--- src/rtl/pending_sched.sv ---
// Sticky request collector feeding a highest-index priority encoder, with a
// registered valid/ready grant output. Optional sticky overflow flag: PENDING_SCHED_OVERFLOW_EN.

// Combinational highest-set-bit encoder.
module priority_enc #(
  parameter int unsigned VECTOR_W   = 8,
  parameter int unsigned POSITION_W = $clog2(VECTOR_W)
) (
  input  logic [VECTOR_W-1:0]   vector,
  output logic [POSITION_W-1:0] position,
  output logic                  valid
);

  // Ascending scan, last hit wins, so the most significant set bit is kept.
  always_comb begin
    position = '0;
    for (int unsigned i = 0; i < VECTOR_W; i++) begin
      if (vector[i]) position = POSITION_W'(i);
    end
  end

  assign valid = |vector;

endmodule

module pending_sched #(
  parameter int unsigned VECTOR_W   = 8,
  parameter int unsigned POSITION_W = $clog2(VECTOR_W)
) (
  input  logic                  clk,
  input  logic                  rst,
  input  logic [VECTOR_W-1:0]   req,
  output logic                  grant_valid,
  input  logic                  grant_ready,
  output logic [POSITION_W-1:0] grant_position,
  output logic [VECTOR_W-1:0]   pending
`ifdef PENDING_SCHED_OVERFLOW_EN
  ,
  output logic                  overflow
`endif
);

  logic [POSITION_W-1:0] sel;
  logic                  any_pending;
  logic                  load;
  logic [VECTOR_W-1:0]   sel_onehot;
  logic [VECTOR_W-1:0]   clear_mask;
  logic [VECTOR_W-1:0]   pending_next;

  priority_enc #(
    .VECTOR_W   (VECTOR_W),
    .POSITION_W (POSITION_W)
  ) u_enc (
    .vector   (pending),
    .position (sel),
    .valid    (any_pending)
  );

  // Output register takes a new grant when empty or being drained this cycle.
  assign load         = (~grant_valid | grant_ready) & any_pending;
  assign sel_onehot   = VECTOR_W'(1) << sel;
  assign clear_mask   = load ? sel_onehot : '0;
  // New requests are OR'd in after the clear, so set wins over clear.
  assign pending_next = (pending & ~clear_mask) | req;

  always_ff @(posedge clk or posedge rst) begin
    if (rst) begin
      pending        <= '0;
      grant_valid    <= 1'b0;
      grant_position <= '0;
    end else begin
      pending <= pending_next;
      if (load) begin
        grant_valid    <= 1'b1;
        grant_position <= sel;
      end else if (grant_ready) begin
        grant_valid    <= 1'b0;
      end
    end
  end

`ifdef PENDING_SCHED_OVERFLOW_EN
  logic merge_loss;

  // A request landing on a bit that is pending and not being granted is lost.
  assign merge_loss = |(req & pending & ~clear_mask);

  always_ff @(posedge clk or posedge rst) begin
    if (rst) begin
      overflow <= 1'b0;
    end else if (merge_loss) begin
      overflow <= 1'b1;
    end
  end
`endif

endmodule

--- config.mk ---
export PLATFORM = asap7
export DESIGN_NAME = pending_sched
export DESIGN_NICKNAME = d
export VERILOG_FILES = /design/src/rtl/pending_sched.sv
export SDC_FILE = /design/constraint.sdc
export NUM_CORES = 1
export LEC_CHECK = 0
export BUFFER_PORTS_ARGS = -buffer_cell BUFx3_ASAP7_75t_R
export CORE_MARGIN = 1.5
export CORE_UTILIZATION = 30
export CORNER = WC
export CTS_BUF_LIST = BUFx4_ASAP7_75t_R BUFx8_ASAP7_75t_R BUFx16f_ASAP7_75t_R
export DETAILED_ROUTE_END_ITERATION = 10
export GPL_TIMING_DRIVEN = 1
export HOLD_SLACK_MARGIN = 12.0
export REMOVE_ABC_BUFFERS = 1
export SYNTH_ARGS = -nofsm -noshare
export SYNTH_HDL_FRONTEND = slang
export SYNTH_SLANG_ARGS = --single-unit
--- constraint.sdc ---
# times in ps, capacitances in fF
create_clock -name clk -period 470 [get_ports clk]
set_clock_uncertainty 20 [all_clocks]
set_input_delay 23.5 -clock clk [delete_from_list [all_inputs] [get_ports clk]]
set_output_delay 23.5 -clock clk [all_outputs]
set_load 10 [all_outputs]
--- asap7_excerpts/config.mk ---
# Excerpt of asap7/config.mk
# A value set with ?= is a default, which the design's own settings replace.
export DONT_USE_CELLS          = *x1p*_ASAP7* *xp*_ASAP7*
export DONT_USE_CELLS          += SDF* ICG*
export PLACE_DENSITY ?= 0.60
export MIN_ROUTING_LAYER       ?= M2
export MIN_CLK_ROUTING_LAYER   ?= M4
export MAX_ROUTING_LAYER       ?= M7
--- asap7_excerpts/tech.lef ---
# Excerpt of asap7/lef/asap7_tech_1x_201209.lef
LAYER M2
  TYPE ROUTING ;
  DIRECTION HORIZONTAL ;
  WIDTH 0.018 ;
  PITCH 0.045 0.036 ;
END M2
LAYER M3
  TYPE ROUTING ;
  DIRECTION VERTICAL ;
  PITCH 0.036 ;
  WIDTH 0.018 ;
END M3
LAYER M4
  TYPE ROUTING ;
  DIRECTION HORIZONTAL ;
  PITCH 0.048 ;
  WIDTH 0.024 ;
END M4
LAYER M5
  TYPE ROUTING ;
  DIRECTION VERTICAL ;
  PITCH 0.048 ;
  WIDTH 0.024 ;
END M5
LAYER M6
  TYPE ROUTING ;
  DIRECTION HORIZONTAL ;
  PITCH 0.064 ;
  WIDTH 0.032 ;
END M6
LAYER M7
  TYPE ROUTING ;
  DIRECTION VERTICAL ;
  PITCH 0.064 ;
  WIDTH 0.032 ;
  TYPE ROUTING ;
  DIRECTION VERTICAL ;
END M7
# Excerpt of asap7/lef/asap7sc7p5t_28_R_1x_220121a.lef
SITE asap7sc7p5t
  CLASS CORE ;
  SIZE 0.054 BY 0.270 ;
END asap7sc7p5t
--- asap7_excerpts/setRC.tcl ---
# Excerpt of asap7/setRC.tcl
# kohm/um and fF/um, for estimates until the routed wires are extracted.
set_layer_rc -layer M2 -resistance 4.62311E-02 -capacitance 1.84542E-01
set_layer_rc -layer M3 -resistance 3.63251E-02 -capacitance 1.53955E-01
set_layer_rc -layer M4 -resistance 2.03083E-02 -capacitance 1.89434E-01
set_layer_rc -layer M5 -resistance 1.93005E-02 -capacitance 1.71593E-01
set_layer_rc -layer M6 -resistance 1.18619E-02 -capacitance 1.76146E-01
set_layer_rc -layer M7 -resistance 1.25311E-02 -capacitance 1.47030E-01
set_wire_rc -signal -resistance 3.23151E-02 -capacitance 1.73323E-01
set_wire_rc -clock -resistance 5.13971E-02 -capacitance 1.44549E-01
--- asap7_excerpts/cells.lib ---
/* An excerpt, not the whole library; the values are those that the flow read. Cells: for some kinds
   of gate, the type with the most instances after synthesis of run 1. It also covers part of the
   worst setup path after layout of run 1. Some of that path's arcs have their delay table, with
   only the index points near the path's slews and loads. Where several tables fit an arc's edges,
   the slowest sets its delay; tables that set no delay on this path are left out. All files have
   the units and conditions of the first. Everything else is left out. */
/* asap7/lib/NLDM/asap7sc7p5t_AO_RVT_SS_nldm_211120.lib.gz */
library (asap7sc7p5t_AO_RVT_SS_nldm_211120) {
  delay_model : table_lookup;
  capacitive_load_unit (1,ff);
  leakage_power_unit : "1pW";
  time_unit : "1ps";
  voltage_unit : "1V";
  input_threshold_pct_fall : 50;
  input_threshold_pct_rise : 50;
  nom_temperature : 100;
  nom_voltage : 0.63;
  output_threshold_pct_fall : 50;
  output_threshold_pct_rise : 50;
  slew_lower_threshold_pct_fall : 10;
  slew_lower_threshold_pct_rise : 10;
  slew_upper_threshold_pct_fall : 90;
  slew_upper_threshold_pct_rise : 90;
  operating_conditions (PVT_0P63V_100C) {
    process : 1;
    temperature : 100;
    voltage : 0.63;
  }
  lu_table_template (delay_template_7x7_x1) {
    variable_1 : input_net_transition;
    variable_2 : total_output_net_capacitance;
  }
  cell (AO21x1_ASAP7_75t_R) {
    area : 0.08748;
    leakage_power () {
      value : 1595.57;
    }
    pin (Y) {
      direction : output;
      function : "(A1 * A2) + (B)";
    }
    pin (A1) {
      direction : input;
      capacitance : 0.514506;
    }
    pin (A2) {
      direction : input;
      capacitance : 0.528252;
    }
    pin (B) {
      direction : input;
      capacitance : 0.529141;
    }
  }
  cell (AO21x2_ASAP7_75t_R) {
    area : 0.10206;
    pin (Y) {
      direction : output;
      function : "(A1 * A2) + (B)";
      timing () {
        related_pin : "A1";
        timing_sense : positive_unate;
        timing_type : combinational;
        cell_fall (delay_template_7x7_x1) {
          index_1 ("20, 40");
          index_2 ("2.88, 5.76");
          values ( \
            "46.3296, 55.0408", \
            "52.8475, 61.3008" \
          );
        }
      }
    }
    pin (A1) {
      direction : input;
      capacitance : 0.514953;
    }
    pin (A2) {
      direction : input;
      capacitance : 0.529686;
    }
    pin (B) {
      direction : input;
      capacitance : 0.530288;
    }
  }
}
/* asap7/lib/NLDM/asap7sc7p5t_INVBUF_RVT_SS_nldm_220122.lib.gz */
library (asap7sc7p5t_INVBUF_RVT_SS_nldm_211120) {
  cell (INVx1_ASAP7_75t_R) {
    area : 0.04374;
    leakage_power () {
      value : 707.158;
    }
    pin (Y) {
      direction : output;
      function : "!A";
    }
    pin (A) {
      direction : input;
      capacitance : 0.578766;
    }
  }
}
/* asap7/lib/NLDM/asap7sc7p5t_OA_RVT_SS_nldm_211120.lib.gz */
library (asap7sc7p5t_OA_RVT_SS_nldm_211120) {
  lu_table_template (delay_template_7x7_x1) {
    variable_1 : input_net_transition;
    variable_2 : total_output_net_capacitance;
  }
  cell (OA21x2_ASAP7_75t_R) {
    area : 0.10206;
    pin (Y) {
      direction : output;
      function : "(A1 * B) + (A2 * B)";
      timing () {
        related_pin : "B";
        timing_sense : positive_unate;
        timing_type : combinational;
        when : "(A1 * !A2)";
        cell_fall (delay_template_7x7_x1) {
          index_1 ("10, 20, 40");
          index_2 ("1.44, 2.88");
          values ( \
            "26.643, 31.1295", \
            "30.3804, 34.8714", \
            "37.3183, 41.8519" \
          );
        }
      }
    }
    pin (A1) {
      direction : input;
      capacitance : 0.513005;
    }
    pin (A2) {
      direction : input;
      capacitance : 0.542924;
    }
    pin (B) {
      direction : input;
      capacitance : 0.531608;
    }
  }
}
/* asap7/lib/NLDM/asap7sc7p5t_SEQ_RVT_SS_nldm_220123.lib */
library (asap7sc7p5t_SEQ_RVT_SS_nldm_220123) {
  lu_table_template (delay_template_7x7) {
    variable_1 : input_net_transition;
    variable_2 : total_output_net_capacitance;
  }
  cell (DFFASRHQNx1_ASAP7_75t_R) {
    area : 0.37908;
    leakage_power () {
      value : 4004.39;
    }
    pin (QN) {
      direction : output;
      function : "IQN";
      timing () {
        related_pin : "CLK";
        timing_sense : non_unate;
        timing_type : rising_edge;
        cell_fall (delay_template_7x7) {
          index_1 ("20, 40");
          index_2 ("1.44, 2.88, 5.76, 11.52");
          values ( \
            "95.2297, 109.433, 129.978, 162.66", \
            "102.134, 116.347, 136.878, 169.595" \
          );
        }
      }
    }
    pin (CLK) {
      direction : input;
      capacitance : 0.433982;
    }
    pin (D) {
      direction : input;
      capacitance : 0.527811;
    }
    pin (RESETN) {
      direction : input;
      capacitance : 0.704025;
    }
    pin (SETN) {
      direction : input;
      capacitance : 1.02641;
    }
    ff (IQN,IQNN) {
      clear : "!SETN";
      clocked_on : "CLK";
      next_state : "!D";
      preset : "!RESETN";
    }
  }
}
/* asap7/lib/NLDM/asap7sc7p5t_SIMPLE_RVT_SS_nldm_211120.lib.gz */
library (asap7sc7p5t_SIMPLE_RVT_SS_nldm_211120) {
  lu_table_template (delay_template_7x7_x1) {
    variable_1 : input_net_transition;
    variable_2 : total_output_net_capacitance;
  }
  cell (AND4x1_ASAP7_75t_R) {
    area : 0.10206;
    pin (Y) {
      direction : output;
      function : "(A * B * C * D)";
      timing () {
        related_pin : "D";
        timing_sense : positive_unate;
        timing_type : combinational;
        cell_fall (delay_template_7x7_x1) {
          index_1 ("40, 80");
          index_2 ("0.72, 1.44, 2.88");
          values ( \
            "35.5116, 39.6802, 47.1452", \
            "45.2377, 49.5984, 57.2879" \
          );
        }
      }
    }
    pin (A) {
      direction : input;
      capacitance : 0.553061;
    }
    pin (B) {
      direction : input;
      capacitance : 0.510941;
    }
    pin (C) {
      direction : input;
      capacitance : 0.507309;
    }
    pin (D) {
      direction : input;
      capacitance : 0.526481;
    }
  }
  cell (NAND2x1_ASAP7_75t_R) {
    area : 0.08748;
    leakage_power () {
      value : 1019.9;
    }
    pin (Y) {
      direction : output;
      function : "(!A) + (!B)";
    }
    pin (A) {
      direction : input;
      capacitance : 0.924899;
    }
    pin (B) {
      direction : input;
      capacitance : 0.924444;
    }
  }
  cell (OR2x2_ASAP7_75t_R) {
    area : 0.08748;
    pin (Y) {
      direction : output;
      function : "(A) + (B)";
      timing () {
        related_pin : "A";
        timing_sense : positive_unate;
        timing_type : combinational;
        cell_fall (delay_template_7x7_x1) {
          index_1 ("20, 40");
          index_2 ("1.44, 2.88");
          values ( \
            "39.4118, 44.6492", \
            "44.2834, 49.4875" \
          );
        }
      }
    }
    pin (A) {
      direction : input;
      capacitance : 0.473034;
    }
    pin (B) {
      direction : input;
      capacitance : 0.486821;
    }
  }
  cell (OR4x1_ASAP7_75t_R) {
    area : 0.10206;
    pin (Y) {
      direction : output;
      function : "(A) + (B) + (C) + (D)";
      timing () {
        related_pin : "C";
        timing_sense : positive_unate;
        timing_type : combinational;
        cell_fall (delay_template_7x7_x1) {
          index_1 ("20, 40, 80");
          index_2 ("0.72, 1.44, 2.88");
          values ( \
            "58.7006, 65.0076, 75.1061", \
            "62.1578, 68.4598, 78.5703", \
            "68.5641, 74.97, 85.1382" \
          );
        }
      }
    }
    pin (A) {
      direction : input;
      capacitance : 0.553988;
    }
    pin (B) {
      direction : input;
      capacitance : 0.50988;
    }
    pin (C) {
      direction : input;
      capacitance : 0.505853;
    }
    pin (D) {
      direction : input;
      capacitance : 0.524946;
    }
  }
}
After elaboration in Yosys (flattened, before gate mapping)
Index checks and enable logic that the tools add are counted.
{"block": "word_totals", "register_bits": 12, "inputBits": 11, "output_inout_bits": 12, "elab_cells": 22}
{"block": "op_classes", "n_shift": 1, "n_mux": 10, "n_bitwise": 6, "reduce_logical": 2}
{"op": "3-bit 2-to-1 mux", "n": 4}
{"op": "8-bit bitwise AND", "n": 1}
{"op": "8-bit 2-to-1 mux", "n": 1}
{"op": "8-bit inverter", "n": 1}
{"op": "8-bit bitwise OR", "n": 1}
{"op": "8-bit OR reduction", "n": 1}
{"op": "1-bit by 3-bit left shift with 8-bit output, first input constant", "n": 1}
{"op": "2-bit 2-to-1 mux", "n": 2}
{"op": "1-bit 2-to-1 mux", "n": 3}
{"op": "2-bit nonzero test", "n": 1}
{"op": "1-bit bitwise AND", "n": 1}
{"op": "1-bit inverter", "n": 1}
{"op": "1-bit bitwise OR", "n": 1}

Logic depth before layout (Yosys ltp)
Gate-level depths: netlist of run 1.
{"block": "depth", "ltp_word": 12, "depth_mapped": 5, "ltp_nobuf": 5}

Hierarchy
From an unflattened synthesis of run 1, not the netlist that was laid out.
{"block": "unflattened", "hier_cells": 67, "hier_area_um2": 8.996}
{"mod": "pending_sched", "n_inst": 1, "cells_each": 57, "area_each_um2": 8.063, "seq_area_each_um2": 4.549}
{"mod": "priority_enc", "n_inst": 1, "cells_each": 10, "area_each_um2": 0.933, "seq_area_each_um2": 0.000}

Least setup slack after synthesis of run 1
OpenSTA, ideal clock, no wires.
{"block": "synth_timing", "path_kind": "register to register", "startpoint": "register pending[5]", "endpoint": "register pending[2]", "setup_time_ps": 35.1, "arrival_ps": 346.5, "required_time_ps": 414.9, "slack_ps": 68.5, "stages_incl_launch_ff": 5, "path_buffers": 0, "period_less_slack_ps": 401.5, "path_cell_list": "DFFASRHQNx1 > INVx1 > AO221x1 > OR4x1 > AO21x2"}
{"block": "synth_between", "elab_chain_len": 8, "elab_cells_between_ends": 10, "cone_classes": "shift: 1; mux: 4; bitwise: 4; reduce/logical: 1"}
{"element": "start: declaration", "line": "36", "source": "output logic [VECTOR_W-1:0] pending"}
{"element": "start signal: assignment", "line": "72", "source": "pending <= pending_next;"}
{"element": "3-bit 2-to-1 mux (3 in series)", "line": "18", "source": "if (vector[i]) position = POSITION_W'(i);"}
{"element": "1-bit by 3-bit left shift with 8-bit output", "line": "61", "source": "assign sel_onehot = VECTOR_W'(1) << sel;"}
{"element": "8-bit 2-to-1 mux *", "line": "62", "source": "assign clear_mask = load ? sel_onehot : '0;"}
{"element": "8-bit inverter *", "line": "64", "source": "assign pending_next = (pending & ~clear_mask) | req;"}
{"element": "8-bit bitwise AND *", "line": "64"}
{"element": "8-bit bitwise OR *", "line": "64"}
{"element": "via pending_next[2]", "line": "48", "source": "logic [VECTOR_W-1:0] pending_next;"}
The timed path passes the listed nets; every way through them passes the cells marked *.
A chain may end at the register's enable or synchronous reset.

Worst setup path after layout of run 1
{"block": "layout_timing", "startpoint": "register pending[3]", "endpoint": "register pending[1]"}
{"block": "layout_between", "elab_chain_len": 10, "elab_cells_between_ends": 12, "cone_classes": "shift: 1; mux: 6; bitwise: 4; reduce/logical: 1"}
{"element": "2-bit 2-to-1 mux", "line": "18"}
{"element": "3-bit 2-to-1 mux (4 in series)", "line": "18"}
{"element": "1-bit by 3-bit left shift with 8-bit output", "line": "61"}
{"element": "8-bit 2-to-1 mux *", "line": "62"}
{"element": "8-bit inverter *", "line": "64"}
{"element": "8-bit bitwise AND *", "line": "64"}
{"element": "8-bit bitwise OR *", "line": "64"}
{"element": "via pending_next[1]", "line": "48"}
Marks and branches as above.

The excerpt's cells in the synthesized netlist of run 1
{"cell_type": "INVx1", "n": 15, "total_area_um2": 0.656}
{"cell_type": "DFFASRHQNx1", "n": 12, "total_area_um2": 4.549}
{"cell_type": "AO21x1", "n": 7, "total_area_um2": 0.612}
{"cell_type": "NAND2x1", "n": 4, "total_area_um2": 0.350}
{"cell_type": "AND4x1", "n": 2, "total_area_um2": 0.204}
{"cell_type": "AO21x2", "n": 2, "total_area_um2": 0.204}
{"cell_type": "OA21x2", "n": 2, "total_area_um2": 0.204}
{"cell_type": "OR4x1", "n": 2, "total_area_um2": 0.204}
{"cell_type": "OR2x2", "n": 2, "total_area_um2": 0.175}
{"cell_type": "other types (12)", "n": 15, "total_area_um2": 1.560}
{"cell_type": "all cells", "n": 63, "total_area_um2": 8.719}

Cell delays on the worst setup path of the routed design of run 1
Extracted parasitics: loads include the wires, and delays are computed at the effective capacitance, not at the whole load.
{"block": "layout_path_start", "path_kind": "register to register", "launch_clk_at_ps": 67.9}
{"cell_type": "DFFASRHQNx1", "arc": "CLK -> QN", "edges": "rise -> fall", "wire_delay_in_ps": 0.0, "in_slew_ps": 23.7, "load_fF": 3.82, "cell_delay_ps": 117.3, "out_arrival_ps": 185.2}
{"cell_type": "AND4x1", "arc": "D -> Y", "edges": "fall -> fall", "wire_delay_in_ps": 0.2, "in_slew_ps": 70.8, "load_fF": 1.30, "cell_delay_ps": 46.4, "out_arrival_ps": 231.9}
{"cell_type": "AO21x2", "arc": "A1 -> Y", "edges": "fall -> fall", "wire_delay_in_ps": 0.1, "in_slew_ps": 20.0, "load_fF": 4.25, "cell_delay_ps": 50.3, "out_arrival_ps": 282.2}
{"cell_type": "OR2x2", "arc": "A -> Y", "edges": "fall -> fall", "wire_delay_in_ps": 0.3, "in_slew_ps": 33.0, "load_fF": 2.64, "cell_delay_ps": 46.8, "out_arrival_ps": 329.3}
{"cell_type": "OR4x1", "arc": "C -> Y", "edges": "fall -> fall", "wire_delay_in_ps": 0.2, "in_slew_ps": 23.9, "load_fF": 0.61, "cell_delay_ps": 58.4, "out_arrival_ps": 387.9}
{"cell_type": "OA21x2", "arc": "B -> Y", "edges": "fall -> fall", "wire_delay_in_ps": 0.1, "in_slew_ps": 20.7, "load_fF": 0.63, "cell_delay_ps": 28.1, "out_arrival_ps": 416.1}
{"block": "layout_path_end", "arrival_ps": 416.1, "required_time_ps": 514.5, "slack_ps": 98.4}

==> run_results.csv, run 1 <==
group,metric,value,unit
global_route,grt_max_degree,13,
logic_synthesis,syn_avg_cell_area,0.138,um2
flow_run,maxCapViolCount,0,
critical_path,cp.required,514,ps
critical_path,worstPathCellList,"AND4x1 -> AO21x2 -> OR2x2 -> OR4x1 -> OA21x2",
global_route,grt_pass1_vias,784,
cts,cts_root_buffer,"BUFx4",
critical_path,worst-path-buf-inv,0,
die,start_util,31.8,%
placement,io_buffers,22,
cts,insertion_delay,68,ps
final_layout,layout_commonest_cell,"BUFx2",
routing,drc,0,
timing,final-setup-viol-count,0,
timing,holdWs,14.2,ps
critical_path,rr_startpoint,"pending[3]$_DFF_PP0_",
critical_path,worst-r2r-setup-slack,98,ps
die,ios,23,
die,row_count,19,
routing,vias_per_cell,4.70,
logic_synthesis,synth_area,8.72,um2
global_route,track_usage,3.73,%
outcome,status,"finished clean",
timing,tns,0,ps
die,dieWidth,8.39,um
critical_path,startpoint_type,"flop",
routing,wl_m2,83,um
timing,hold_viol,0,
logic_synthesis,netlist_instances,63,
cts,clkSlewWorstSetupHoldPaths,24,ps
routing,first_pass_iters,4,
timing,min_period,372,ps
logic_synthesis,synth_warnings,1,
cts,cts_setup_buffers,0,
routing,wl,197,um
worst_hold_path,min_path_type,"input port to flop",
critical_path,critical_path.top_delay_family,"simple AND/OR/NAND/NOR gates",
critical_path,rr_worst_depth,5,
critical_path,crit_arrival,416,ps
worst_hold_path,whs_path_depth,4,
critical_path,end_kind,"flop",
routing,ant_nets,0,
routing,vias,752,
critical_path,slowest_delay,117,ps
critical_path,worstSetupPathType,"flop to flop",
die,coreArea,27.4,um2
placement,hpwl,153,um
logic_synthesis,ys_ff_latch,12,
final_layout,layout-drive-gt1-share,49.2,%
cts,cts_resized,0,
logic_synthesis,yosysUniqueCellTypes,21,
timing,fin_crit_sh,79.1,%
routing,post_drt_wl_per_cell,1.23,um
timing,worst_slew_pin_slew,157,ps
logic_synthesis,yosysSeqAreaShare,52.2,%
cts,cts-buffers-inserted,3,
worst_hold_path,hp-start,"req[3]",
die,dieArea,70.4,um2
routing,dr_wl_m3,84,um
cts,htreeDepth,1,
timing,rsz0062_at_grt,"no",
final_layout,antenna_cells,0,
power,power_density,3440,nW/um2
timing,slew_headroom,50.9,%
timing,maxSlewViolCount,0,
power,ir_drop,1.49,mV
routing,dr_wl_m4,16,um
cts,cts.path.max_buffers,2,
global_route,grt_overflow,0,
final_layout,final_cell_mix,"BUFx2, BUFx3, INVx1",
cts,cts_tree,"done",
routing,drt-initial-drc-count,14,
cts,cts_hold_buf,22,
critical_path,worstPathMaxFanout,5,
die,die_y,8.39,um
timing,max_freq,2690,MHz
placement,gp_congestion,0.473,
cts,clock-sinks,12,
final_layout,final_nets,135,
critical_path,timing.rr.end,"pending[1]$_DFF_PP0_",
power,p_leak,155,nW
final_layout,area_growth_syn_to_layout,63.0,%
global_route,grt_pass1_wl,331,um
final_layout,nFillCells,165,
worst_hold_path,whs_endpoint,"pending[3]$_DFF_PP0_",
critical_path,crit_path_top_delay_cell,"DFFASRHQNx1",
through the flow:
stage / cell area [um2] / utilization [%] / std cells / worst slack (ps) / total power, mW
6_report: 14.2 / 51.8 / 160 / 98.4 / 0.0488
5_1_grt: 14.2 / 51.8 / 160 / 89.0 / 0.0506
4_1_cts: 14.1 / 51.6 / 159 / 98.9 / 0.0489
3_5_place_dp: 12.2 / 44.6 / 134 / 98.0 / 0.0308
3_3_place_gp: 12.2 / 44.6 / 134 / 103 / 0.0307
2_1_floorplan: 9.20 / - / 74 / 68.5 / 0.0278
logic make-up (layout without fill, tap and decap cells):
kind of cell / after synthesis / count (layout) / synth area share (%)
AND/OR/NAND/NOR: 17 / 17 / 18.7
flip-flops: 12 / 12 / 52.2
other: 1 / 12 / 0.502
buffers and inverters: 17 / 65 / 9.20
AO/OA/AOI/OAI: 16 / 16 / 19.4
cell type report:
class	instances	area, um2	share of cell area [%]
repair buffers	45	3.60	25.3
multi-input cells	33	3.32	23.4
flip-flops and latches	12	4.55	32.0
tie cells	12	0.525	3.69
inverters	17	0.802	5.64
well taps	38	1.11	7.79
clock buffers	3	0.306	2.15
registers in the layout (all words and copies together), names as in the netlist:
name            flops
pending             8
grant_position      3
grant_valid         1
cell usage after synthesis:
cell type     n  area (um2)
AND2x2        2       0.175
AO21x2        2       0.204
INVx2         1      0.0583
AO21x1        7       0.612
OA21x2        2       0.204
INVx1        15       0.656
OR2x2         2       0.175
AND4x1        2       0.204
NAND2x1       4       0.350
NOR2x2        1       0.146
OA22x2        1       0.146
DFFASRHQNx1  12        4.55
INVx4         1      0.0875
OR5x1         1       0.117
TIEHIx1       1      0.0437
NOR2x1        1      0.0875
AO221x1       1       0.146
AOI21x1       2       0.233
AOI22x1       1       0.146
OR4x1         2       0.204
OR3x1         2       0.175
tightest hold or removal path, stage by stage:
cell and delay (ps):
BUFx2 23, BUFx3 24, BUFx2 26, AO21x1 28
worst max-delay path by stage:
| stage | start | slack, ps | end | cells past startpoint |
|---|---|---|---|---|
| final | pending[3]$_DFF_PP0_ | 98 | pending[1]$_DFF_PP0_ | 5 |
| after global routing | pending[3]$_DFF_PP0_ | 89 | pending[1]$_DFF_PP0_ | 5 |
| after floorplan | pending[5]$_DFF_PP0_ | 68 | pending[2]$_DFF_PP0_ | 4 |
| after detailed placement | pending[3]$_DFF_PP0_ | 98 | pending[1]$_DFF_PP0_ | 5 |
| after global placement | pending[3]$_DFF_PP0_ | 103 | pending[1]$_DFF_PP0_ | 5 |
| after CTS | pending[3]$_DFF_PP0_ | 99 | pending[1]$_DFF_PP0_ | 5 |
power by group:
| group | leakage [nW] | internal [mW] | switching (mW) |
|---|---|---|---|
| Combinational | 114 | 0.00483 | 0.00578 |
| Clock | 4.95 | 0.00897 | 0.00727 |
| Sequential | 36.3 | 0.0213 | 0.000579 |
routing by layer:
metal	share of wire (%)	GRT usage, %	vias to the layer above
M5	7.1	2.04	0
M4	8.1	2.01	13
M6	0	0	0
M3	43	6.75	34
M7	0	0	-
M2	42	7.70	395
M1	-	-	310
No activity file was read; power rests on OpenSTA's default activity.
==> run 2, diff against run 1 <==
==> constraint.sdc (replaced) <==
# times in ps, capacitances in fF
create_clock -name clk -period 310 [get_ports clk]
set_clock_uncertainty 20 [all_clocks]
set_input_delay 15.5 -clock clk [delete_from_list [all_inputs] [get_ports clk]]
set_output_delay 15.5 -clock clk [all_outputs]
set_load 10 [all_outputs]
==> run_results.csv, run 2 (synthesis results as in run 1) <==
group,metric,value,unit
routing,wl,230,um
global_route,grt_pass1_wl,391,um
global_route,track_usage,4.45,%
final_layout,area_growth_syn_to_layout,91.8,%
global_route,grt_overflow,0,
placement,hpwl,167,um
routing,dr_wl_m4,26,um
flow_run,maxCapViolCount,0,
cts,clkSlewWorstSetupHoldPaths,26,ps
routing,post_drt_wl_per_cell,1.24,um
final_layout,antenna_cells,0,
timing,max_freq,2870,MHz
cts,clock-sinks,12,
timing,maxSlewViolCount,0,
routing,drt-initial-drc-count,9,
die,coreArea,27.4,um2
placement,gp_congestion,0.476,
die,start_util,31.8,%
placement,dp_slack,-44.4,ps
timing,min_period,348,ps
power,power_frac_seq,38.0,%
final_layout,layout_commonest_cell,"BUFx2",
final_layout,layout-drive-gt1-share,59.2,%
die,ios,23,
routing,dr_wl_m3,107,um
power,power,0.0870,mW
cts,cts.path.max_buffers,2,
final_layout,largest_register_ffs,8,
critical_path,worstSetupPathType,"flop to flop",
timing,hold_viol,0,
final_layout,final_cell_mix,"BUFx2, BUFx3, INVx1",
critical_path,worstPathMaxFanout,3,
timing,fin_crit_sh,112,%
power,switching_share,26.2,%
timing,slew_headroom,50.8,%
critical_path,slowest_delay,118,ps
final_layout,top_regs,"pending x8, grant_position x3, grant_valid x1",
power,intPower,0.0640,mW
critical_path,end_kind,"flop",
die,die_y,8.39,um
outcome,status,"complete, but fails checks",
power,ir_drop,3.02,mV
routing,vias,855,
power,p_clk_share,39.6,%
critical_path,crit_path_top_delay_cell,"DFFASRHQNx1",
routing,first_pass_iters,2,
power,p_sw,0.0228,mW
final_layout,largest_register,"pending",
power,power_density,5200,nW/um2
worst_hold_path,min_path_type,"input port to async pin",
critical_path,rr_startpoint,"pending[3]$_DFF_PP0_",
power,pwr-share-comb,22.4,%
routing,vias_per_cell,4.62,
power,p_leak,216,nW
timing,rsz0062_at_grt,"yes",
routing,wl_m2,84,um
cts,cts_root_buffer,"BUFx4",
placement,io_buffers,22,
die,row_count,19,
critical_path,worstSetupStartpoint,"pending[3]$_DFF_PP0_",
final_layout,final_nets,159,
die,dieWidth,8.39,um
global_route,grt_max_degree,13,
die,dieArea,70.4,um2
critical_path,crit_arrival,395,ps
cts,insertion_delay,70,ps
cts,cts-buffers-inserted,3,
routing,drc,0,
timing,tns,-249,ps
timing,fin_ws,-38.1,ps
global_route,grt_pass1_vias,886,
cts,htreeDepth,1,
outcome,violations,"setup timing",
routing,ant_nets,0,
timing,final-setup-viol-count,12,
timing,worst_slew_pin_slew,157,ps
critical_path,worstPathCellList,"AND4x1 -> AO21x2 -> OR2x2 -> OR4x1 -> OA21x2",
cts,cts_tree,"done",
critical_path,cp.required,357,ps
critical_path,startpoint_type,"flop",
run 2: changes by cell type in the layout (fill, tap and decap cells not counted):
cell    before  now
BUFx2       23   40
BUFx6f       0    7
INVx3        0    1
INVx2        1    2
BUFx4f       0    1
INVx1       15   13
BUFx8        0    1
BUFx3       22   21
run 2: cell type report:
type                    instances  area, um2
clock buffers                   4      0.481
fillers                       159       10.7
inverters                      17      0.846
multi-input cells              33       3.32
flip-flops and latches         12       4.55
well taps                      38       1.11
tie cells                      12      0.525
repair buffers                 69       5.89
run 2: critical path, delay by kind of cell, from the launching register on:
family / cells / cell delay, ps
compound gates: 2 / 69
flops: 1 / 118
simple gates: 3 / 139
run 2: power groups by stage:
stage                     combinational [mW]  sequential, mW  clock (mW)
after floorplan                      0.00829          0.0338           0
after global placement                0.0141          0.0338           0
after detailed placement              0.0141          0.0338           0
after CTS                             0.0194          0.0331      0.0346
after global routing                  0.0204          0.0331      0.0362
final                                 0.0195          0.0331      0.0344
run 2: path summary, 6_finish.rpt:
path,end,slack [ps],cells after the start
setup / recovery,pending[1]$_DFF_PP0_,-38,5
hold / removal,pending[2]$_DFF_PP0_,12,4
setup reg to reg,pending[1]$_DFF_PP0_,-38,5
hold reg to reg,grant_position[2]$_DFFE_PP0P_,63,1
max in group asynchronous,pending[6]$_DFF_PP0_,222,4
min in group clk,pending[7]$_DFF_PP0_,28,5
run 2: what timing repair did:
item                                   4_1_cts  5_1_grt
hold buffers                                27        0
endpoints found under the hold margin       22        0
resized for setup                           18        5
setup endpoints to repair                   15       18
pin swaps                                    6        8
setup buffers                                2        2
run 2: layer usage:
layer	vias to the layer above	global-route usage, %	share of wire [%]
M1	359	-	-
M2	443	8.61	37
M3	41	8.82	47
M4	12	2.25	11
M5	0	2.22	4.8
M6	0	0	0
M7	-	0	0
run 2: through the flow:
stage,hold slack [ps],area (um2),std cells,util [%]
finish,12.2,16.7,185,61.0
global route,18.0,16.7,185,61.0
CTS,15.8,16.5,184,60.3
detailed placement,26.3,13.5,151,49.2
global placement,25.7,13.5,151,49.2
floorplan,2.13,9.20,74,-
==> run 3, diff against run 2 <==
--- a/config.mk
+++ b/config.mk
@@ -5,6 +5,7 @@
 export SDC_FILE = /design/constraint.sdc
 export NUM_CORES = 1
 export LEC_CHECK = 0
+export ABC_AREA = 1
 export BUFFER_PORTS_ARGS = -buffer_cell BUFx3_ASAP7_75t_R
 export CORE_MARGIN = 1.5
 export CORE_UTILIZATION = 30
@@ -13,7 +14,6 @@
 export DETAILED_ROUTE_END_ITERATION = 10
 export GPL_TIMING_DRIVEN = 1
 export HOLD_SLACK_MARGIN = 12.0
-export REMOVE_ABC_BUFFERS = 1
 export SYNTH_ARGS = -nofsm -noshare
 export SYNTH_HDL_FRONTEND = slang
 export SYNTH_SLANG_ARGS = --single-unit
==> run_results.csv, run 3 <==
group,metric,value,unit
outcome,status,"complete, but fails checks",
outcome,violations,"setup timing",
logic_synthesis,synth_comb_area_leader,"simple AND/OR/NAND/NOR gates",
placement,hpwl,172,um
placement,gp_congestion,0.482,
routing,wl_m2,77,um
final_layout,layout_commonest_cell,"BUFx2",
cts,cts-buffers-inserted,3,
power,power_frac_seq,41.4,%
final_layout,largest_register_ffs,8,
logic_synthesis,synth_top_area_share,45.9,%
die,die_y,8.74,um
final_layout,largest_register,"pending",
logic_synthesis,yosys-top-cells-area,"DFFASRHQNx1, OAI21x1, INVx1",
logic_synthesis,ys_ff_latch,12,
cts,htreeDepth,1,
critical_path,worstPathMaxFanout,3,
critical_path,critical_path.top_delay_family,"simple AND/OR/NAND/NOR gates",
die,ios,23,
die,coreArea,30.9,um2
placement,dpl.cell_count,162,
critical_path,cp.required,330,ps
routing,dr_wl_m4,20,um
routing,dr_wl_m3,117,um
logic_synthesis,netlist_instances,70,
routing,first_pass_iters,2,
placement,dp_slack,-29.7,ps
routing,drt-initial-drc-count,9,
global_route,grt_max_degree,13,
timing,fin_ws,-31.0,ps
timing,max_freq,2930,MHz
final_layout,finalNonFillerCells,197,
logic_synthesis,syn_avg_cell_area,0.141,um2
logic_synthesis,synth-xor-area-share,0,%
logic_synthesis,synth_fa_ha_area_share,0,%
logic_synthesis,synth_compound_area_share,15.2,%
timing,min_period,341,ps
global_route,grt_overflow,0,
final_layout,final_nets,170,
power,switching_share,28.8,%
logic_synthesis,synth_warnings,1,
final_layout,antenna_cells,0,
power,p_sw,0.0230,mW
timing,final-setup-viol-count,13,
timing,worst_slew_pin_slew,162,ps
logic_synthesis,yosysTopAreaCell,"DFFASRHQNx1",
cts,cts_root_buffer,"BUFx4",
logic_synthesis,synth_ff_type,"DFFASRHQNx1",
routing,highest_layer,"M5",
global_route,track_usage,3.99,%
routing,vias,900,
final_layout,layout-drive-gt1-share,65.0,%
timing,tns,-268,ps
final_layout,final_cell_mix,"BUFx2, BUFx3, DFFASRHQNx1, TIEHIx1, INVx1",
critical_path,slowest_delay,111,ps
cts,cts.path.max_buffers,2,
timing,slew_headroom,49.3,%
routing,drc,0,
die,dieWidth,8.74,um
timing,maxSlewViolCount,0,
critical_path,startpoint_type,"flop",
die,start_util,32.0,%
critical_path,worstSetupPathType,"flop to flop",
critical_path,worstPathCellList,"NAND2x2 -> NOR2x2 -> NAND3x2 -> INVx3 -> NAND2x1 -> AO21x2",
logic_synthesis,ys_top_cells_by_count,"INVx1, DFFASRHQNx1, NAND2x1",
global_route,grt_pass1_wl,389,um
power,pwr-share-comb,28.3,%
critical_path,end_kind,"flop",
die,dieArea,76.5,um2
cts,clkSlewWorstSetupHoldPaths,23,ps
routing,wl,226,um
critical_path,crit_arrival,361,ps
power,ir_drop,2.69,mV
logic_synthesis,synth.most_common_cell,"INVx1",
routing,vias_per_cell,4.57,
power,p_clk_share,30.2,%
final_layout,top_regs,"pending x8, grant_position x3, grant_valid x1",
cts,clock-sinks,12,
logic_synthesis,synth-simple-area-share,29.2,%
timing,hold_viol,0,
final_layout,area_growth_syn_to_layout,87.0,%
logic_synthesis,yosysUniqueCellTypes,22,
timing,fin_crit_sh,110,%
power,p_leak,256,nW
critical_path,worst-path-buf-inv,1,
timing,holdWs,13.2,ps
routing,ant_nets,0,
cts,cts_tree,"done",
power,power_density,4320,nW/um2
die,row_count,20,
power,intPower,0.0566,mW
placement,io_buffers,22,
power,power,0.0799,mW
logic_synthesis,synth_area,9.90,um2
worst_hold_path,min_path_type,"input port to flop",
timing,rsz0062_at_grt,"yes",
flow_run,maxCapViolCount,0,
routing,post_drt_wl_per_cell,1.15,um
critical_path,crit_path_top_delay_cell,"DFFASRHQNx1",
cts,insertion_delay,68,ps
logic_synthesis,yosysSeqAreaShare,45.9,%
logic_synthesis,synthArstFlopShare,100,%
global_route,grt_pass1_vias,919,
run 3: cell types whose count changed after synthesis, moves of 2 or more:
| cell | change |
|---|---|
| NAND2x2 | +2 |
| AO21x1 | -5 |
| INVx1 | -2 |
| OAI21x1 | +5 |
| NOR2x1 | +3 |
| INVx2 | +2 |
| NAND2x1 | +2 |
| AND4x1 | -2 |
| AND2x4 | +2 |
| OR4x1 | -2 |
run 3: cells by family (layout without fill, tap and decap cells):
family	after synthesis	in the layout
buffers and inverters	18	94
AO/OA/AOI/OAI	14	14
flip-flops	12	12
AND/OR/NAND/NOR	25	25
other	1	12
run 3: final timing paths:
kind | from | to | slack (ps) | cells past startpoint
worst max-delay path | pending[4]$_DFF_PP0_ | pending[3]$_DFF_PP0_ | -31 | 6
worst min-delay path | grant_ready | pending[2]$_DFF_PP0_ | 13 | 6
worst max register to register | pending[4]$_DFF_PP0_ | pending[3]$_DFF_PP0_ | -31 | 6
worst min register to register | grant_position[1]$_DFFE_PP0P_ | grant_position[1]$_DFFE_PP0P_ | 63 | 1
max in group asynchronous | rst | pending[1]$_DFF_PP0_ | 220 | 4
min in group asynchronous | rst | grant_valid$_DFFE_PP0P_ | 17 | 4
run 3: layout make-up:
type | instances | area, um2
Inverter | 18 | 0.991
Timing Repair Buffer | 73 | 6.53
Tap cell | 40 | 1.17
Sequential cell | 12 | 4.55
Fill cell | 162 | 12.4
Tie cell | 12 | 0.525
Multi-Input combinational cell | 39 | 4.45
Clock buffer | 3 | 0.306
run 3: what timing repair did:
item	in CTS	in global routing
setup buffers	3	4
endpoints found under the hold margin	20	0
gates resized for setup	25	4
hold buffers	26	0
pin swaps	9	8
endpoints found under the setup margin	17	18
run 3: power by group through the flow:
stage / Combinational (mW) / Clock [mW] / Sequential (mW)
finish: 0.0226 / 0.0241 / 0.0331
global route: 0.0237 / 0.0262 / 0.0332
CTS: 0.0220 / 0.0250 / 0.0331
detailed placement: 0.0163 / 0 / 0.0338
global placement: 0.0162 / 0 / 0.0338
floorplan: 0.0101 / 0 / 0.0341
run 3: through the flow:
stage	util (%)	cell area, um2
5_1_grt	59.9	18.5
6_report	59.9	18.5
4_1_cts	58.9	18.2
2_1_floorplan	-	10.4
3_5_place_dp	48.3	14.9
3_3_place_gp	48.3	14.9
run 3: routing by layer:
metal | vias up | global-route usage, %
M2 | 468 | 7.05
M3 | 46 | 8.70
M6 | 0 | 0
M7 | - | 0
M1 | 370 | -
M5 | 0 | 1.37
M4 | 16 | 2.34
run 3: worst min-delay path, stage by stage:
cell	delay, ps
BUFx3	18
NOR2x1	21
INVx5	15
NAND3x2	19
NOR3x1	22
OAI21x1	15
